$ cat src/rtl/rr_arb16_pkg.sv
// ----------------------------------------------------------------------------
// rr_arb16_pkg
// Shared definitions for the 16-way round-robin arbiter:
//   - state_t : arbiter FSM states (S_IDLE, S_GRANT)
//   - NREQ    : number of requesters
//   - IDX_W   : width of a requester index
//   - HOLD_W  : width of the grant hold counter
// ----------------------------------------------------------------------------
package rr_arb16_pkg;

    localparam int NREQ   = 16;
    localparam int IDX_W  = 4;
    localparam int HOLD_W = 8;

    typedef enum logic {
        S_IDLE  = 1'b0,
        S_GRANT = 1'b1
    } state_t;

endpackage : rr_arb16_pkg

$ cat src/rtl/rr_arb16_dec4_16.sv
// ----------------------------------------------------------------------------
// dec4_16
// 4-to-16 one-hot decoder with enable. When the enable is low the output is
// all zero, so a cleared grant-valid produces an all-zero grant vector.
// Ports:
//   a   : in  [3:0]  binary index
//   enn : in         enable (output active when high)
//   d   : out [15:0] one-hot decode of a, or zero when disabled
// ----------------------------------------------------------------------------
module dec4_16
    import rr_arb16_pkg::*;
(
    input  logic [IDX_W-1:0] a,
    input  logic             enn,
    output logic [NREQ-1:0]  d
);

    always_comb begin
        d = '0;
        if (enn) begin
            d[a] = 1'b1;
        end
    end

endmodule : dec4_16

$ cat src/rtl/rr_arb16.sv
// ----------------------------------------------------------------------------
// rr_arb16
// 16-requester round-robin arbiter with a bounded hold time.
// A grant is issued one cycle after a request is seen in IDLE. The grant is
// held until the grantee signals done, drops its request (abandon) or has
// held the resource for MAX_HOLD cycles (forced revoke, flagged by a
// one-cycle timeout pulse). Every grant is followed by one IDLE cycle, and
// the search pointer moves past the last grantee so service rotates fairly.
//
// Parameters:
//   MAX_HOLD : maximum grant length in cycles (1..255)
// Ports:
//   clk     : in         clock, rising edge
//   rst     : in         synchronous active-high reset
//   req     : in  [15:0] request vector, bit i = requester i
//   done    : in         grantee releases the resource (used only in GRANT)
//   gnt     : out [15:0] one-hot grant, zero when no grant is held
//   gnt_idx : out [3:0]  registered index of the grantee
//   gnt_vld : out        registered grant-held flag
//   timeout : out        registered one-cycle pulse after a forced revoke
//
// Handshake: a requester holds its req bit high until it sees its gnt bit;
// the grant lasts while req stays high and done stays low, bounded by
// MAX_HOLD. Dropping req or raising done ends the grant at that edge.
// ----------------------------------------------------------------------------
module rr_arb16
    import rr_arb16_pkg::*;
#(
    parameter int MAX_HOLD = 16
)
(
    input  logic             clk,
    input  logic             rst,
    input  logic [NREQ-1:0]  req,
    input  logic             done,
    output logic [NREQ-1:0]  gnt,
    output logic [IDX_W-1:0] gnt_idx,
    output logic             gnt_vld,
    output logic             timeout
);

    // Registered state
    state_t             r_state;
    logic [IDX_W-1:0]   r_ptr;
    logic [IDX_W-1:0]   r_gnt_idx;
    logic               r_gnt_vld;
    logic [HOLD_W-1:0]  r_hold_cnt;
    logic               r_timeout;

    // Next-state values
    state_t             w_state_nxt;
    logic [IDX_W-1:0]   w_ptr_nxt;
    logic [IDX_W-1:0]   w_gnt_idx_nxt;
    logic               w_gnt_vld_nxt;
    logic [HOLD_W-1:0]  w_hold_nxt;
    logic               w_timeout_nxt;

    // Round-robin scan
    logic [NREQ-1:0]    w_rot;
    logic [IDX_W-1:0]   w_off;
    logic [IDX_W-1:0]   w_sel;

    // Exit conditions
    logic               w_own_req;
    logic               w_hold_max;
    logic               w_exit;

    // Rotate the request vector so bit 0 corresponds to requester r_ptr.
    // The lowest set bit of the rotated vector is then the first requester
    // at or above r_ptr, wrapping 15 -> 0.
    assign w_rot = NREQ'({req, req} >> r_ptr);

    always_comb begin
        w_off = '0;
        for (int i = NREQ - 1; i >= 0; i--) begin
            if (w_rot[i]) begin
                w_off = IDX_W'(i);
            end
        end
    end

    // 4-bit addition wraps 15 -> 0 naturally.
    assign w_sel = r_ptr + w_off;

    assign w_own_req  = req[r_gnt_idx];
    assign w_hold_max = (r_hold_cnt == HOLD_W'(MAX_HOLD - 1));
    assign w_exit     = done || !w_own_req || w_hold_max;

    // Next-state / output logic
    always_comb begin
        w_state_nxt   = r_state;
        w_ptr_nxt     = r_ptr;
        w_gnt_idx_nxt = r_gnt_idx;
        w_gnt_vld_nxt = r_gnt_vld;
        w_hold_nxt    = r_hold_cnt;
        w_timeout_nxt = 1'b0;

        case (r_state)
            S_IDLE: begin
                w_gnt_vld_nxt = 1'b0;
                if (|req) begin
                    w_state_nxt   = S_GRANT;
                    w_gnt_idx_nxt = w_sel;
                    w_gnt_vld_nxt = 1'b1;
                    w_hold_nxt    = '0;
                end
            end
            S_GRANT: begin
                if (w_exit) begin
                    w_state_nxt   = S_IDLE;
                    w_gnt_vld_nxt = 1'b0;
                    w_ptr_nxt     = r_gnt_idx + IDX_W'(1);
                    // Pulse only when the hold limit alone ended the grant.
                    w_timeout_nxt = !done && w_own_req;
                end else begin
                    w_hold_nxt = r_hold_cnt + HOLD_W'(1);
                end
            end
            default: begin
                w_state_nxt   = S_IDLE;
                w_gnt_vld_nxt = 1'b0;
            end
        endcase
    end

    always_ff @(posedge clk) begin
        if (rst) begin
            r_state    <= S_IDLE;
            r_ptr      <= '0;
            r_gnt_idx  <= '0;
            r_gnt_vld  <= 1'b0;
            r_hold_cnt <= '0;
            r_timeout  <= 1'b0;
        end else begin
            r_state    <= w_state_nxt;
            r_ptr      <= w_ptr_nxt;
            r_gnt_idx  <= w_gnt_idx_nxt;
            r_gnt_vld  <= w_gnt_vld_nxt;
            r_hold_cnt <= w_hold_nxt;
            r_timeout  <= w_timeout_nxt;
        end
    end

    dec4_16 u_dec (
        .a   (r_gnt_idx),
        .enn (r_gnt_vld),
        .d   (gnt)
    );

    assign gnt_idx = r_gnt_idx;
    assign gnt_vld = r_gnt_vld;
    assign timeout = r_timeout;

endmodule : rr_arb16

$ cat config.mk
export PLATFORM = ihp-sg13g2
export DESIGN_NAME = rr_arb16
export DESIGN_NICKNAME = d
export VERILOG_FILES = /design/src/rtl/rr_arb16_pkg.sv /design/src/rtl/rr_arb16_dec4_16.sv /design/src/rtl/rr_arb16.sv
export SDC_FILE = /design/constraint.sdc
export NUM_CORES = 1
export LEC_CHECK = 0
export BUFFER_PORTS_ARGS = -buffer_cell sg13g2_buf_1
export CORE_ASPECT_RATIO = 0.75
export CORE_MARGIN = 20
export CORE_UTILIZATION = 61
export CTS_CLUSTER_DIAMETER = 30
export DETAILED_ROUTE_END_ITERATION = 10
export PLACE_DENSITY = 0.89
export REMOVE_ABC_BUFFERS = 1
export SLEW_MARGIN = 20
export SYNTH_ARGS = -nofsm -noshare
export SYNTH_HDL_FRONTEND = slang
export SYNTH_SLANG_ARGS = --single-unit
$ cat constraint.sdc
create_clock -name clk -period 2.1 [get_ports clk]
set_input_delay 0.21 -clock clk [delete_from_list [all_inputs] [get_ports clk]]
set_output_delay 0.21 -clock clk [all_outputs]
set_load 0.01 [all_outputs]
$ cat ihp-sg13g2_excerpts/config.mk
# Excerpt of ihp-sg13g2/config.mk
# A value set with ?= is a default, which the design's own settings replace.
export DONT_USE_CELLS += \
sg13g2_lgcp_1 \
sg13g2_sighold \
sg13g2_slgcp_1 \
sg13g2_dfrbp_2
export IO_PLACER_V ?= Metal2
export IO_PLACER_H ?= Metal3
export MIN_ROUTING_LAYER    ?= Metal2
export MAX_ROUTING_LAYER    ?= Metal5
$ cat ihp-sg13g2_excerpts/tech.lef
# Excerpt of ihp-sg13g2/lef/sg13g2_tech.lef
LAYER Metal1
  TYPE ROUTING ;
  DIRECTION HORIZONTAL ;
  PITCH 0.42 ;
  WIDTH 0.16 ;
END Metal1
LAYER Metal2
  TYPE ROUTING ;
  DIRECTION VERTICAL ;
  PITCH 0.48 ;
  WIDTH 0.20 ;
END Metal2
LAYER Metal3
  TYPE ROUTING ;
  DIRECTION HORIZONTAL ;
  PITCH 0.42 ;
  WIDTH 0.20 ;
END Metal3
LAYER Metal4
  TYPE ROUTING ;
  DIRECTION VERTICAL ;
  PITCH 0.48 ;
  WIDTH 0.20 ;
END Metal4
LAYER Metal5
  TYPE ROUTING ;
  DIRECTION HORIZONTAL ;
  PITCH 0.42 ;
  WIDTH 0.20 ;
END Metal5
# Excerpt of ihp-sg13g2/lef/sg13g2_stdcell.lef
SITE CoreSite
  CLASS CORE ;
  SIZE 0.48 BY 3.78 ;
END CoreSite
$ cat ihp-sg13g2_excerpts/setRC.tcl
# Excerpt of ihp-sg13g2/setRC.tcl
# kohm/um and pF/um, for estimates until the routed wires are extracted.
set_layer_rc -layer Metal2 -resistance 2.53519E-03 -capacitance 1.69121E-04
set_layer_rc -layer Metal3 -resistance 1.54329E-03 -capacitance 1.82832E-04
set_layer_rc -layer Metal4 -resistance 6.31424E-04 -capacitance 1.66454E-04
set_layer_rc -layer Metal5 -resistance 6.84051E-04 -capacitance 8.57431E-05
set_wire_rc -signal -resistance 2.07259E-03 -capacitance 1.73072E-04
set_wire_rc -clock -resistance 2.48603E-03 -capacitance 1.44812E-04
$ cat ihp-sg13g2_excerpts/cells.lib
/* Excerpt of the cell library that the flow read, with its values unchanged. It holds, for a
   selection of cell families, the type with the most total area after synthesis of run 1. Some
   cells of the worst setup path after layout of run 1 are included. Some of that path's arcs have
   their delay table, with only the index points near the path's slews and loads. Of an arc's
   conditions, only those that set its delay on the path are kept. Everything else is left out. */
/* ihp-sg13g2/lib/sg13g2_stdcell_typ_1p20V_25C.lib */
library (sg13g2_stdcell_typ_1p20V_25C) {
  delay_model : table_lookup;
  capacitive_load_unit (1,pf);
  leakage_power_unit : "1pW";
  time_unit : "1ns";
  voltage_unit : "1V";
  input_threshold_pct_fall : 50;
  input_threshold_pct_rise : 50;
  nom_temperature : 25;
  nom_voltage : 1.2;
  output_threshold_pct_fall : 50;
  output_threshold_pct_rise : 50;
  slew_lower_threshold_pct_fall : 20;
  slew_lower_threshold_pct_rise : 20;
  slew_upper_threshold_pct_fall : 80;
  slew_upper_threshold_pct_rise : 80;
  operating_conditions (sg13g2_stdcell_typ_1p20V_25C) {
    process : 1;
    temperature : 25;
    voltage : 1.2;
  }
  lu_table_template (TIMING_DELAY_7x7ds1) {
    variable_1 : input_net_transition;
    variable_2 : total_output_net_capacitance;
  }
  cell (sg13g2_a22oi_1) {
    area : 10.8486;
    pin (Y) {
      direction : "output";
      function : "!((A1*A2)+(B1*B2))";
      timing () {
        related_pin : "B1";
        timing_sense : negative_unate;
        timing_type : combinational;
        when : "(A1 * !A2)";
        cell_rise (TIMING_DELAY_7x7ds1) {
          index_1 ("0.0186, 0.0966");
          index_2 ("0.001, 0.0234, 0.039");
          values ( \
            "0.0570122, 0.189285, 0.279486", \
            "0.0875936, 0.225227, 0.315707" \
          );
        }
      }
    }
    pin (A1) {
      direction : "input";
      capacitance : 0.00310361;
    }
    pin (A2) {
      direction : "input";
      capacitance : 0.00309569;
    }
    pin (B1) {
      direction : "input";
      capacitance : 0.00303787;
    }
    pin (B2) {
      direction : "input";
      capacitance : 0.00301539;
    }
  }
  cell (sg13g2_and2_1) {
    area : 9.072;
    pin (X) {
      direction : "output";
      function : "(A*B)";
      timing () {
        related_pin : "B";
        timing_sense : positive_unate;
        timing_type : combinational;
        cell_fall (TIMING_DELAY_7x7ds1) {
          index_1 ("0.0186, 0.0966, 0.174");
          index_2 ("0.001, 0.0234");
          values ( \
            "0.0614448, 0.117965", \
            "0.0973659, 0.155017", \
            "0.120862, 0.179861" \
          );
        }
      }
    }
    pin (A) {
      direction : "input";
      capacitance : 0.00254256;
    }
    pin (B) {
      direction : "input";
      capacitance : 0.00253612;
    }
  }
  cell (sg13g2_dfrbpq_1) {
    area : 48.9888;
    cell_leakage_power : 510.516;
    pin (Q) {
      direction : "output";
      function : "IQ";
    }
    pin (CLK) {
      direction : "input";
      capacitance : 0.00276968;
    }
    pin (D) {
      direction : "input";
      capacitance : 0.00141962;
    }
    pin (RESET_B) {
      direction : "input";
      capacitance : 0.00508666;
    }
    ff (IQ,IQN) {
      clear : "RESET_B'";
      clocked_on : "CLK";
      next_state : "D";
    }
  }
  cell (sg13g2_dfrbpq_2) {
    area : 50.8032;
    pin (Q) {
      direction : "output";
      function : "IQ";
      timing () {
        related_pin : "CLK";
        timing_sense : non_unate;
        timing_type : rising_edge;
        cell_rise (TIMING_DELAY_7x7ds1) {
          index_1 ("0.0186, 0.0966");
          index_2 ("0.0468, 0.078");
          values ( \
            "0.239245, 0.282804", \
            "0.276785, 0.320311" \
          );
        }
      }
    }
    pin (CLK) {
      direction : "input";
      capacitance : 0.00277906;
    }
    pin (D) {
      direction : "input";
      capacitance : 0.00142328;
    }
    pin (RESET_B) {
      direction : "input";
      capacitance : 0.00513072;
    }
    ff (IQ,IQN) {
      clear : "RESET_B'";
      clocked_on : "CLK";
      next_state : "D";
    }
  }
  cell (sg13g2_mux2_1) {
    area : 18.144;
    pin (X) {
      direction : "output";
      function : "(!S*A0)+(S*A1)";
      timing () {
        related_pin : "A0";
        timing_sense : positive_unate;
        timing_type : combinational;
        cell_rise (TIMING_DELAY_7x7ds1) {
          index_1 ("0.0186, 0.0966, 0.174");
          index_2 ("0.001, 0.0234");
          values ( \
            "0.0777625, 0.147273", \
            "0.112718, 0.182556", \
            "0.136505, 0.207222" \
          );
        }
      }
    }
    pin (A0) {
      direction : "input";
      capacitance : 0.00278055;
    }
    pin (A1) {
      direction : "input";
      capacitance : 0.00288461;
    }
    pin (S) {
      direction : "input";
      capacitance : 0.00505031;
    }
  }
  cell (sg13g2_mux4_1) {
    area : 38.1024;
    cell_leakage_power : 464.975;
    pin (X) {
      direction : "output";
      function : "(A0*(!S0*!S1))+(A1*(S0*!S1))+(A2*(!S0*S1))+(A3*(S0*S1))";
    }
    pin (A0) {
      direction : "input";
      capacitance : 0.0027824;
    }
    pin (A1) {
      direction : "input";
      capacitance : 0.00275974;
    }
    pin (A2) {
      direction : "input";
      capacitance : 0.00278105;
    }
    pin (A3) {
      direction : "input";
      capacitance : 0.00284281;
    }
    pin (S0) {
      direction : "input";
      capacitance : 0.00824878;
    }
    pin (S1) {
      direction : "input";
      capacitance : 0.00501805;
    }
  }
  cell (sg13g2_nor2_1) {
    area : 7.2576;
    cell_leakage_power : 82.9235;
    pin (Y) {
      direction : "output";
      function : "!(A+B)";
    }
    pin (A) {
      direction : "input";
      capacitance : 0.00304068;
    }
    pin (B) {
      direction : "input";
      capacitance : 0.00291906;
    }
  }
  cell (sg13g2_nor4_2) {
    area : 21.7728;
    pin (Y) {
      direction : "output";
      function : "!(A+B+C+D)";
      timing () {
        related_pin : "C";
        timing_sense : negative_unate;
        timing_type : combinational;
        cell_rise (TIMING_DELAY_7x7ds1) {
          index_1 ("0.0186, 0.0966");
          index_2 ("0.001, 0.0468");
          values ( \
            "0.0914896, 0.366506", \
            "0.115165, 0.392629" \
          );
        }
      }
    }
    pin (A) {
      direction : "input";
      capacitance : 0.00575888;
    }
    pin (B) {
      direction : "input";
      capacitance : 0.00571716;
    }
    pin (C) {
      direction : "input";
      capacitance : 0.00567206;
    }
    pin (D) {
      direction : "input";
      capacitance : 0.00553397;
    }
  }
}
Word-level counts from Yosys, hierarchy flattened. Cells that the tools add are included.

Flip-flop bits (word level): 19. Input bits: 19.

$add $sub $neg: 3. $lt $le $gt $ge: 2. Equality and inequality tests: 4. Shift-type cells: 1. Mux-type cells: 29. Bitwise logic cells: 2. Reduce and logical (&&, ||, !) cells: 11.

Operators by type and width (number): $mux 4 (16); $shr 32x4->16 (1); $mux 16 (1); $mux 8 (2); $pmux 8 s2 (1); $reduce_or 16->1 (1); $add 8x1->8 const B (1); $eq 8x4->1 const B (1); $reduce_and 2->1 (3); $lt 4x5->1 const B (1); $mux 1 (5); $add 4x1->4 const B (1); $add 4x4->4 (1); $bmux 1 s4 (1); $demux 1 s4 (1); $ge 4x1->1 const B (1); $ne 2x2->1 const B (2); $pmux 1 s2 (2); $reduce_or 3->1 (1); $logic_and 1x1->1 (2); $logic_not 1->1 (2); $logic_or 1x1->1 (2); $ne 2x1->1 const B (1); $not 1->1 (2).

Depth between registers and ports, before layout. Gate-level depths: netlist of run 1.

Word-level depth: 18. Depth in mapped cells: 13.

Modules after synthesis. Synthesis of run 1 repeated with hierarchy kept, for this count alone.

Cells, all modules: 275. Area total of the unflattened synthesis: 4474.1 µm².

Modules (own cells, without submodules): rr_arb16 (times used 1, cells each 252, area an instance 4260.0 µm²); dec4_16 (times used 1, cells each 23, area an instance 214.1 µm²).

Least setup slack after synthesis of run 1. Ideal clock, no wire load.

Kind: register to register. From: reg r_ptr[0]. To: reg r_gnt_idx[3] (netlist: gnt_idx[3]). Library setup time: 139 ps. Arrival: 1779 ps. Data required time: 1961 ps. Path slack: 183 ps. Stages on the path, launching flop included: 13. Path through: dfrbpq_1 > buf_16 > buf_16 > mux2_2 > mux4_1 > a21o_1 > a22oi_1 > o21ai_1 > or2_1 > a221oi_1 > a21o_1 > nand4_1 > a221oi_1.

Longest elaborated chain between the ends: 18.

RTL lines: start, declared (RTL line rr_arb16.sv:44) `logic [IDX_W-1:0] r_ptr;`; start signal, assigned (RTL line rr_arb16.sv:136) `r_ptr <= w_ptr_nxt;`; $shr 32x4->16 (RTL line rr_arb16.sv:71) `assign w_rot = NREQ'({req, req} >> r_ptr);`; $mux 4 (16 in a row) (RTL line rr_arb16.sv:76) `if (w_rot[i]) begin`; $add 4x4->4 * (RTL line rr_arb16.sv:83) `assign w_sel = r_ptr + w_off;`; end signal, assigned (RTL line rr_arb16.sv:137) `r_gnt_idx <= w_gnt_idx_nxt;`; end, declared (RTL line rr_arb16.sv:45) `logic [IDX_W-1:0] r_gnt_idx;`.

Mark *: on every way between the ends. The rest lies on a longest branch, timed or not. A chain may end at the register's enable or synchronous reset.

Worst setup path after layout of run 1. Ends and elaborated chain as after synthesis.

Use of the excerpt's cells after synthesis of run 1.
Cells by type: mux4_1 (number 27, area of all instances 1028.8 µm²); dfrbpq_1 (number 19, area of all instances 930.8 µm²); mux2_1 (number 18, area of all instances 326.6 µm²); nor2_1 (number 37, area of all instances 268.5 µm²); a22oi_1 (number 5, area of all instances 54.2 µm²); and2_1 (number 5, area of all instances 45.4 µm²); nor4_2 (number 2, area of all instances 43.5 µm²); other types (34) (number 227, area of all instances 2556.5 µm²); all cells (number 340, area of all instances 5254.3 µm²).

Slew, load and delay along the final worst setup path of run 1. Extracted parasitics: loads include the wires, and delays are computed at the effective capacitance, not at the whole load.

Kind: register to register. Clock arrival at the launching flip-flop: 0.1851 ns.

Arcs: dfrbpq_2 (pins CLK to Q, edge in and out rise to rise, input wire delay 0.0000 ns, input slew 0.0397 ns, fanout 5, load capacitance 0.0499 pF, cell delay 0.2532 ns, output arrival 0.4383 ns); buf_8 (pins A to X, edge in and out rise to rise, input wire delay 0.0010 ns, input slew 0.1083 ns, fanout 7, load capacitance 0.0502 pF, cell delay 0.1166 ns, output arrival 0.5559 ns); mux2_2 (pins S to X, edge in and out rise to fall, input wire delay 0.0010 ns, input slew 0.0403 ns, fanout 5, load capacitance 0.0214 pF, cell delay 0.2041 ns, output arrival 0.7610 ns); mux4_1 (pins A2 to X, edge in and out fall to fall, input wire delay 0.0004 ns, input slew 0.0642 ns, fanout 4, load capacitance 0.0250 pF, cell delay 0.2732 ns, output arrival 1.0346 ns); buf_1 (pins A to X, edge in and out fall to fall, input wire delay 0.0007 ns, input slew 0.1028 ns, fanout 1, load capacitance 0.0074 pF, cell delay 0.1032 ns, output arrival 1.1385 ns); nor4_2 (pins C to Y, edge in and out fall to rise, input wire delay 0.0001 ns, input slew 0.0341 ns, fanout 1, load capacitance 0.0051 pF, cell delay 0.1208 ns, output arrival 1.2594 ns); buf_2 (pins A to X, edge in and out rise to rise, input wire delay 0.0001 ns, input slew 0.1062 ns, fanout 4, load capacitance 0.0219 pF, cell delay 0.1287 ns, output arrival 1.3882 ns); mux2_1 (pins A0 to X, edge in and out rise to rise, input wire delay 0.0006 ns, input slew 0.0565 ns, fanout 1, load capacitance 0.0038 pF, cell delay 0.1035 ns, output arrival 1.4922 ns); a221oi_1 (pins B1 to Y, edge in and out rise to fall, input wire delay 0.0000 ns, input slew 0.0372 ns, fanout 5, load capacitance 0.0258 pF, cell delay 0.1602 ns, output arrival 1.6524 ns); buf_1 (pins A to X, edge in and out fall to fall, input wire delay 0.0005 ns, input slew 0.1856 ns, fanout 1, load capacitance 0.0037 pF, cell delay 0.1144 ns, output arrival 1.7674 ns); and2_1 (pins B to X, edge in and out fall to fall, input wire delay 0.0000 ns, input slew 0.0277 ns, fanout 1, load capacitance 0.0036 pF, cell delay 0.0722 ns, output arrival 1.8396 ns); a22oi_1 (pins B1 to Y, edge in and out fall to rise, input wire delay 0.0000 ns, input slew 0.0234 ns, fanout 1, load capacitance 0.0039 pF, cell delay 0.0760 ns, output arrival 1.9156 ns); nand4_1 (pins C to Y, edge in and out rise to fall, input wire delay 0.0000 ns, input slew 0.0722 ns, fanout 1, load capacitance 0.0047 pF, cell delay 0.1267 ns, output arrival 2.0423 ns); a221oi_1 (pins B1 to Y, edge in and out fall to rise, input wire delay 0.0000 ns, input slew 0.0969 ns, fanout 1, load capacitance 0.0027 pF, cell delay 0.1373 ns, output arrival 2.1797 ns).

Arrival: 2.1797 ns. Data required time: 2.1486 ns. Path slack: -0.0311 ns.

==> impl_metrics.toml, run 1 <==
[grt]
grt_usage = 0.08809
grt_max_degree = 9
antenna_found_initial = 0
busiest_layer = "Metal2"
globalRoutemetal3Util = 0.1429
grtUsagemetal4 = 0.001076
grt_pass1_vias = 2890
use_metal2 = 0.2188
overflow = 0
grt_pass1_wl_um = 18230

[synth]
postSynthAreaPerCell_sq_um = 15.45
synth_area_sq_mm = 0.005255
ys_ff_latch = 19
syn-instance-count = 340
synth.distinct_cells = 41
synthFlopType = "dfrbpq_1"
synth-seq-area-share = 0.1771
yosys_warnings = 1

[pwr]
p_switching_uw = 411.9
p_per_area_mw_per_mm2 = 228.8
power.share.sequential = 0.412
power.leakage_uw = 0.1811
p_sw_frac = 0.3152
internal-power_uw = 894.6
p_comb_frac = 0.455
ir_drop_mv = 3.230
pwr-share-clk = 0.133

[clocking]
clock_tree.buffer_depth = 2
htree_num_levels = 2
cts_tree = "built"
clk_pin_slew_ns = 0.04
numCtsBuffers = 5
clock-sinks = 19
clk_latency_ns = 0.19
cts-root-buf = "buf_4"

[worst_setup_path]
path_buf_inv = 4
worstPathArrival_ns = 2.18
critPathMaxFanout = 7
cp-end-kind = "flop"
cpMaxStageDelayCell = "mux4_1"
path_class = "flop to flop"
start_kind = "flop"
critical_path_required_ns = 2.15
critPathMaxStageDelay_ns = 0.27
cp_cell_sequence = "buf_8 > mux2_2 > mux4_1 > buf_1 > nor4_2 > buf_2 > mux2_1 > a221oi_1 > buf_1 > and2_1 > a22oi_1 > nand4_1 > a221oi_1"
cpLargestDelayFamily = "multiplexers"

[placed_design]
post-dp-hpwl_um = 9234
placed_cells = 399
place_congestion = 0.5458
place_worst_setup_slack_ns = -0.02904
place_area_sq_mm = 0.005411
io_buffers = 40

[timing]
drv_fanout = 0
slew_viol_final = 0
max_freq_mhz = 469.2
hold_viol = 0
fin_tns_setup_ns = -0.03132
skew_ns = 0.004128
fin_crit_sh = 1.015
setup_viol = 2
fin_crit_ns = 2.131
setup_ws_ns = -0.03113
max_slew_margin = 0.8497
worstMarginPinSlew_ns = 0.3770
rsz0062_at_grt = "yes"

[final_layout]
nFillCells = 364
drive_gt1_frac = 0.1090
finish.utilization = 0.7090
fin_area_sq_mm = 0.005712
finalNetCount = 442
stdcell_count = 422
area_growth_pct = 8.702
num_antenna_cells = 0

[floorplan]
placementRows = 20
core_area_sq_mm = 0.008056
die_w_um = 147.2
nWellTaps = 0
ios = 41
start_util = 0.6523
dieArea_sq_mm = 0.01772
die_h_um = 120.4

[worst_hold_path]
hold_path_class = "input port to flop"

[route]
dr_total_vias = 2941
avgRoutedWirePerCell_um = 27.84
first_pass_iters = 5
ant_nets = 0
drtIter0Drc = 280
wl_um = 11750
drt-vias-per-instance = 6.969
drc = 0

[outcome]
violations = "negative setup slack"
status = "complete, but fails checks"

[flow_run]
drv_cap = 0
per-layer routing:
metal | up-vias | wire length, um
Metal1 | 1443 | -
Metal5 | - | 0
Metal2 | 1373 | 5856
Metal4 | 0 | 612
Metal3 | 125 | 5278
flip-flops by register name, summed over array words and instances (netlist names):
signal	count
timeout	1
r_ptr	4
gnt_idx	4
r_hold_cnt	8
gnt_vld	1
r_state	1
cell families after synthesis:
kind of cell | Yosys count | share of synthesized area
compound gates | 61 | 0.1229
xor+xnor | 9 | 0.02486
buf+inv | 47 | 0.1184
flops | 19 | 0.1771
mux | 55 | 0.2959
other cells | 1 | 0.001381
simple gates | 148 | 0.2593
power groups by stage:
stage                     sequential [uW]  clock [uW]  combinational (uW)
after global placement                539           0                 524
after CTS                             537         178                 555
final                                 539         173                 595
after floorplan                       570           0                 369
after detailed placement              541           0                 539
after global routing                  541         192                 636
through the flow:
step	total power, uW	hold slack (ns)
after floorplan	939.4	0.2627
after global placement	1064	0.3033
after detailed placement	1079	0.3097
after CTS	1270	0.1916
after global routing	1368	0.2024
final	1307	0.2019
Yosys cell counts (4+ instances only):
master	number	area [sq um]
dfrbpq_1	19	930.8
nand2_1	16	116.1
nand2b_1	14	127.0
xnor2_1	6	87.09
nor3_1	23	208.7
a22oi_1	5	54.24
mux2_1	18	326.6
buf_16	4	181.4
nand3_1	6	54.43
a21o_1	5	63.50
nor2b_1	6	54.43
mux2_2	10	199.6
nor2_1	37	268.5
nor4_1	12	130.6
a21oi_1	24	217.7
o21ai_1	15	136.1
a221oi_1	9	130.6
inv_1	9	48.99
buf_1	17	123.4
buf_8	5	117.9
and2_1	5	45.36
mux4_1	27	1029
or2_1	7	63.50
nand4_1	5	54.43
buf_4	8	116.1
final timing paths:
kind         startpoint            end  slack (ns)  cells after the start
max            r_ptr[0]     gnt_idx[3]       -0.03                     13
min                 rst  r_hold_cnt[6]        0.20                      2
max reg2reg    r_ptr[0]     gnt_idx[3]       -0.03                     13
min reg2reg    r_ptr[3]       r_ptr[3]        0.32                      2
what timing repair did:
action,4_1_cts,5_1_grt
hold endpoints to repair,0,0
setup buffers,7,11
hold buffers,0,0
gates resized for setup,9,11
endpoints found under the setup margin,2,3
pin swaps,6,13
cells in the final DEF (no fill, tap or decap), types with 7 or more instances in the layout:
| cell | count |
|---|---|
| or2_1 | 7 |
| tiehi | 19 |
| a221oi_1 | 9 |
| mux2_2 | 13 |
| mux2_1 | 15 |
| mux4_1 | 27 |
| nor3_1 | 23 |
| dfrbpq_1 | 17 |
| buf_1 | 85 |
| a21oi_1 | 22 |
| o21ai_1 | 15 |
| inv_1 | 10 |
| nor2_1 | 36 |
| nand2b_1 | 14 |
| nand2_1 | 15 |
| nor4_1 | 12 |
area by class of cell:
cell class | count | area (sq um) | share of cell area
tie | 19 | 137.9 | 0.02414
multi-input combinational | 273 | 3720 | 0.6512
inverter | 10 | 56.25 | 0.009848
clock inverter | 1 | 5.443 | 0.0009530
clock buffer | 5 | 72.58 | 0.01271
timing repair buffer | 95 | 785.6 | 0.1375
sequential | 19 | 934.4 | 0.1636
Power figures use the tool's default switching activity.
==> inputs of run 2 (changes only) <==
--- a/config.mk
+++ b/config.mk
@@ -5,7 +5,7 @@
 export SDC_FILE = /design/constraint.sdc
 export NUM_CORES = 1
 export LEC_CHECK = 0
-export BUFFER_PORTS_ARGS = -buffer_cell sg13g2_buf_1
+export BUFFER_PORTS_ARGS = -buffer_cell sg13g2_buf_4
 export CORE_ASPECT_RATIO = 0.75
 export CORE_MARGIN = 20
 export CORE_UTILIZATION = 61
==> run 2 against run 1 <==
The run still ends with negative setup slack unresolved. Sequential power hardly changed. Worst hold slack worse by 0.054 ns. Final area is 9.3% higher. Critical path depth stayed put. Routed wire length is 23% higher. Flip-flop and latch count stayed put. Power is 8.1% higher. Critical endpoint unchanged. Largest cell class unchanged. Largest power group unchanged.
==> impl_metrics.toml, run 2 (synthesized netlist as in run 1, its figures left out) <==
[timing]
setup_viol = 3
holdWs_ns = 0.1476
slew_viol_final = 0
drv_fanout = 0
hold_viol = 0
max_freq_mhz = 451.9
fin_crit_sh = 1.054
fin_tns_setup_ns = -0.2158
max_slew_margin = 0.8562
skew_ns = 0.007575
setup_ws_ns = -0.1128
rsz0062_at_grt = "yes"
worstMarginPinSlew_ns = 0.3607
fin_crit_ns = 2.213

[worst_setup_path]
cp-end-kind = "flop"
worstPathArrival_ns = 2.27
start_kind = "flop"
critPathMaxFanout = 6
critical_path_required_ns = 2.15
path_class = "flop to flop"

[clocking]
numCtsBuffers = 5
clk_latency_ns = 0.19
cts_tree = "built"
ctsHoldBuffers = 0
clock_tree.buffer_depth = 2
cts-root-buf = "buf_4"
clock-sinks = 19
clk_pin_slew_ns = 0.05
htree_num_levels = 2

[final_layout]
area_growth_pct = 18.85
final_common_cell = "buf_1"
registers.top_by_ff_count = "r_hold_cnt"
drive_gt1_frac = 0.2152
stdcell_count = 446
fin_area_sq_mm = 0.006245
num_antenna_cells = 0
most-common-layout-cells = "buf_1 (61), buf_4 (47), nor2_1 (35)"
finalNetCount = 466
nFillCells = 310
largest_reg_flops = 8

[pwr]
p_comb_frac = 0.487
p_switching_uw = 465.2
power_uw = 1412
ir_drop_mv = 3.015
power.share.sequential = 0.381
p_sw_frac = 0.3294
pwr-share-clk = 0.132
p_per_area_mw_per_mm2 = 226.1
internal-power_uw = 946.7
power.leakage_uw = 0.1651

[grt]
grt_max_degree = 9
grt_usage = 0.09708
overflow = 0
globalRoutemetal3Util = 0.1486
grtUsagemetal4 = 0
grt_pass1_vias = 3017
use_metal2 = 0.2543
busiest_layer = "Metal2"
grt_pass1_wl_um = 19990
antenna_found_initial = 0

[floorplan]
start_util = 0.6523
die_w_um = 147.2
ios = 41
dieArea_sq_mm = 0.01772
core_area_sq_mm = 0.008056
nWellTaps = 0
placementRows = 20
die_h_um = 120.4

[route]
first_pass_iters = 4
wl_metal2_um = 6818
drc = 0
ant_nets = 0
drtIter0Drc = 288
dr_wl_metal3_um = 6193
avgRoutedWirePerCell_um = 32.32
drt-vias-per-instance = 7.581
wl_um = 14420
wl_metal4_um = 1398
dr_total_vias = 3381

[placed_design]
io_buffers = 40
place_area_sq_mm = 0.005944
post-dp-hpwl_um = 10240
placed_cells = 425
place_congestion = 0.5421

[worst_hold_path]
hold_path_class = "input port to flop"

[outcome]
status = "complete, but fails checks"
violations = "negative setup slack"

[flow_run]
drv_cap = 0
[run 2: cell count changes in the layout (fill, tap and decap cells not counted), moves of 2 or more]
cell	before	now
buf_1	85	61
buf_2	4	10
mux2_2	13	11
mux2_1	15	17
buf_4	6	47
[run 2: power groups by stage]
stage               combinational [uW]  sequential [uW]  clock (uW)
floorplan                          369              570           0
global placement                   585              540           0
detailed placement                 607              541           0
CTS                                613              536         187
global route                       721              539         202
finish                             687              538         186
[run 2: repair_timing]
item	4_1_cts	5_1_grt
setup buffers	3	13
resized for setup	4	17
pin swaps	7	20
setup endpoints to repair	2	4
[run 2: layer usage]
layer / up-vias / part of all wire
Metal1: 1490 / -
Metal2: 1619 / 0.47
Metal3: 270 / 0.43
Metal4: 2 / 0.097
Metal5: - / 0.00035
[run 2: worst paths after layout]
| kind | cells past startpoint | startpoint | endpoint | slack [ns] |
|---|---|---|---|---|
| setup / recovery | 13 | r_ptr[0] | gnt_idx[3] | -0.11 |
| hold / removal | 2 | rst | r_hold_cnt[5] | 0.15 |
| setup reg to reg | 13 | r_ptr[0] | gnt_idx[3] | -0.11 |
| hold reg to reg | 2 | r_hold_cnt[5] | r_hold_cnt[5] | 0.33 |
[run 2: worst max-delay path, stage by stage (launching register included)]
cell and delay, ns:
dfrbpq_2 0.25, buf_8 0.11, buf_16 0.08, buf_1 0.10, mux4_1 0.28, mux2_1 0.13
nor3_1 0.14, or2_1 0.12, o21ai_1 0.10, o21ai_1 0.23, a221oi_1 0.15, a22oi_1 0.13
nand4_1 0.13, a221oi_1 0.13
[run 2: final cells by class]
class	instances	area [sq um]	area share
Multi-Input combinational cell	273	3730	0.5973
Timing Repair Buffer	119	1306	0.2092
Clock inverter	1	5.443	0.0008716
Inverter	10	58.06	0.009297
Sequential cell	19	934.4	0.1496
Clock buffer	5	72.58	0.01162
Tie cell	19	137.9	0.02208
[run 2: per-stage QoR]
stage | setup WS, ns | util
after detailed placement | -0.04591 | 0.7378
final | -0.1128 | 0.7752
after global routing | -0.2264 | 0.7752
after floorplan | -0.2771 | -
after global placement | 0.04861 | 0.7378
after CTS | 0.0009905 | 0.7514
==> inputs of run 3 (changes only) <==
--- a/config.mk
+++ b/config.mk
@@ -13,6 +13,7 @@
 export DETAILED_ROUTE_END_ITERATION = 10
 export PLACE_DENSITY = 0.89
 export REMOVE_ABC_BUFFERS = 1
+export SKIP_LAST_GASP = 1
 export SLEW_MARGIN = 20
 export SYNTH_ARGS = -nofsm -noshare
 export SYNTH_HDL_FRONTEND = slang
==> run 3 against run 2 <==
The run still ends with negative setup slack unresolved. Sequential power about the same. Count of clock-buffer cells in the layout did not move. Global-route usage stayed put. Utilization stayed put. Cell count unchanged. Via count grew 0.35%. Power about the same. Critical path depth is the same. Sequential share of layout area unchanged. Clock power barely moved. Highest routed layer is now Metal4.
==> impl_metrics.toml, run 3 (synthesized netlist as in run 1, its figures left out) <==
[timing]
drv_fanout = 0
holdWs_ns = 0.1473
slew_viol_final = 0
worstMarginPinSlew_ns = 0.3612
hold_viol = 0
rsz0062_at_grt = "yes"
setup_viol = 3
fin_crit_ns = 2.209
setup_ws_ns = -0.1092
skew_ns = 0.007211
fin_crit_sh = 1.052
max_freq_mhz = 452.6
max_slew_margin = 0.8559
fin_tns_setup_ns = -0.2164

[clocking]
numCtsBuffers = 5
clock-sinks = 19
htree_num_levels = 2
cts-root-buf = "buf_4"
clk_latency_ns = 0.19
ctsHoldBuffers = 0
clock_tree.buffer_depth = 2
cts_tree = "built"
clk_pin_slew_ns = 0.05

[route]
avgRoutedWirePerCell_um = 32.28
dr_total_vias = 3393
drt-vias-per-instance = 7.608
drc = 0
first_pass_iters = 4
drtIter0Drc = 299
ant_nets = 0
wl_um = 14400

[pwr]
p_comb_frac = 0.486
power.leakage_uw = 0.1651
power.share.sequential = 0.381
internal-power_uw = 946.7
p_per_area_mw_per_mm2 = 226.2
p_switching_uw = 465.5
p_sw_frac = 0.3296
pwr-share-clk = 0.133
ir_drop_mv = 3.016

[placed_design]
io_buffers = 40
post-dp-hpwl_um = 10240
place_congestion = 0.5421
place_area_sq_mm = 0.005944

[worst_hold_path]
hold_path_class = "input port to flop"
hold_start = "rst"
holdPathStages = 2
holdPathEnd = "r_hold_cnt[5]"

[worst_setup_path]
crit-reg2reg-launch = "r_ptr[0]"
worstPathArrival_ns = 2.26
critical_path_required_ns = 2.16
cpLargestDelayFamily = "compound AO/OA/AOI/OAI gates"
cp_cell_sequence = "buf_8 > buf_16 > buf_1 > mux4_1 > mux2_1 > nor3_1 > or2_1 > o21ai_1 > o21ai_1 > a221oi_1 > a22oi_1 > nand4_1 > a221oi_1"
r2r_cells = 13
cp-end-kind = "flop"
cpMaxStageDelayCell = "mux4_1"
r2r_slack_ns = -0.11
critPathMaxFanout = 6
path_class = "flop to flop"
start_kind = "flop"
reg2reg_to = "gnt_idx[3]"
path_buf_inv = 3
critPathMaxStageDelay_ns = 0.28

[final_layout]
fin_area_sq_mm = 0.006245
area_growth_pct = 18.85
finalNetCount = 466
most-common-layout-cells = "buf_1 (61), buf_4 (47), nor2_1 (35)"
num_antenna_cells = 0
drive_gt1_frac = 0.2152
registers.top_by_ff_count = "r_hold_cnt"
finish.utilization = 0.7752
multi_input_area_sq_mm = 0.003730
final_common_cell = "buf_1"
largest_reg_flops = 8
regArea_sq_um = 934.4
nFillCells = 310

[floorplan]
nWellTaps = 0
dieArea_sq_mm = 0.01772
ios = 41
die_w_um = 147.2
core_area_sq_mm = 0.008056
start_util = 0.6523
die_h_um = 120.4
placementRows = 20

[grt]
antenna_found_initial = 0
overflow = 0
grt_pass1_vias = 3017
grt_usage = 0.09708
grt_max_degree = 9
grt_pass1_wl_um = 19990

[outcome]
status = "complete, but fails checks"
violations = "negative setup slack"

[flow_run]
drv_cap = 0
-- run 3: cell counts in the layout (fill, tap and decap cells not counted) --
No cell type changed its count.
-- run 3: metal layers --
metal   up-vias  track usage  wire length [um]
Metal5        -            0                 0
Metal4        0            0              1420
Metal3      273       0.1486              6199
Metal2     1631       0.2543              6777
Metal1     1489            -                 -
-- run 3: final cells by class --
cell class                 count  area share
sequential                    19      0.1496
tie                           19     0.02208
clock buffer                   5     0.01162
multi-input combinational    273      0.5973
timing repair buffer         119      0.2092
inverter                      10    0.009297
clock inverter                 1   0.0008716
-- run 3: repair_timing --
| item | CTS | global route |
|---|---|---|
| endpoints found under the setup margin | 2 | 4 |
| setup buffers | 3 | 13 |
| pin swaps | 7 | 19 |
| gates resized for setup | 4 | 17 |
-- run 3: worst max path at each step --
stage                     depth (start not counted)         end      from  slack (ns)
after CTS                                        13  gnt_idx[3]  r_ptr[0]       0.001
after global placement                           11  gnt_idx[3]  r_ptr[0]        0.05
after detailed placement                         12  gnt_idx[3]  r_ptr[0]       -0.05
after global routing                             13  gnt_idx[3]  r_ptr[0]       -0.23
final                                            13  gnt_idx[3]  r_ptr[0]       -0.11
after floorplan                                  10  gnt_idx[3]  r_ptr[0]       -0.28
-- run 3: worst register-to-register path: cells and delay by family, from the launching register on --
| kind | cells | stage delay, ns |
|---|---|---|
| DFF | 1 | 0.25 |
| buffers and inverters | 3 | 0.29 |
| AOI/OAI and AO/OA | 5 | 0.73 |
| muxes | 2 | 0.41 |
| and+or+nand+nor | 3 | 0.39 |
-- run 3: power groups by stage --
stage | sequential [uW] | clock (uW) | combinational, uW
floorplan | 570 | 0 | 369
global placement | 540 | 0 | 585
detailed placement | 541 | 0 | 607
CTS | 536 | 187 | 613
global route | 539 | 202 | 721
finish | 539 | 187 | 686
-- run 3: per-stage QoR --
step / cells / total power (uW) / worst slack (ns)
final: 446 / 1412 / -0.1092
after global routing: 446 / 1462 / -0.2264
after CTS: 433 / 1336 / 0.0009905
after detailed placement: 425 / 1148 / -0.04591
after global placement: 425 / 1125 / 0.04861
after floorplan: 321 / 939.4 / -0.2771
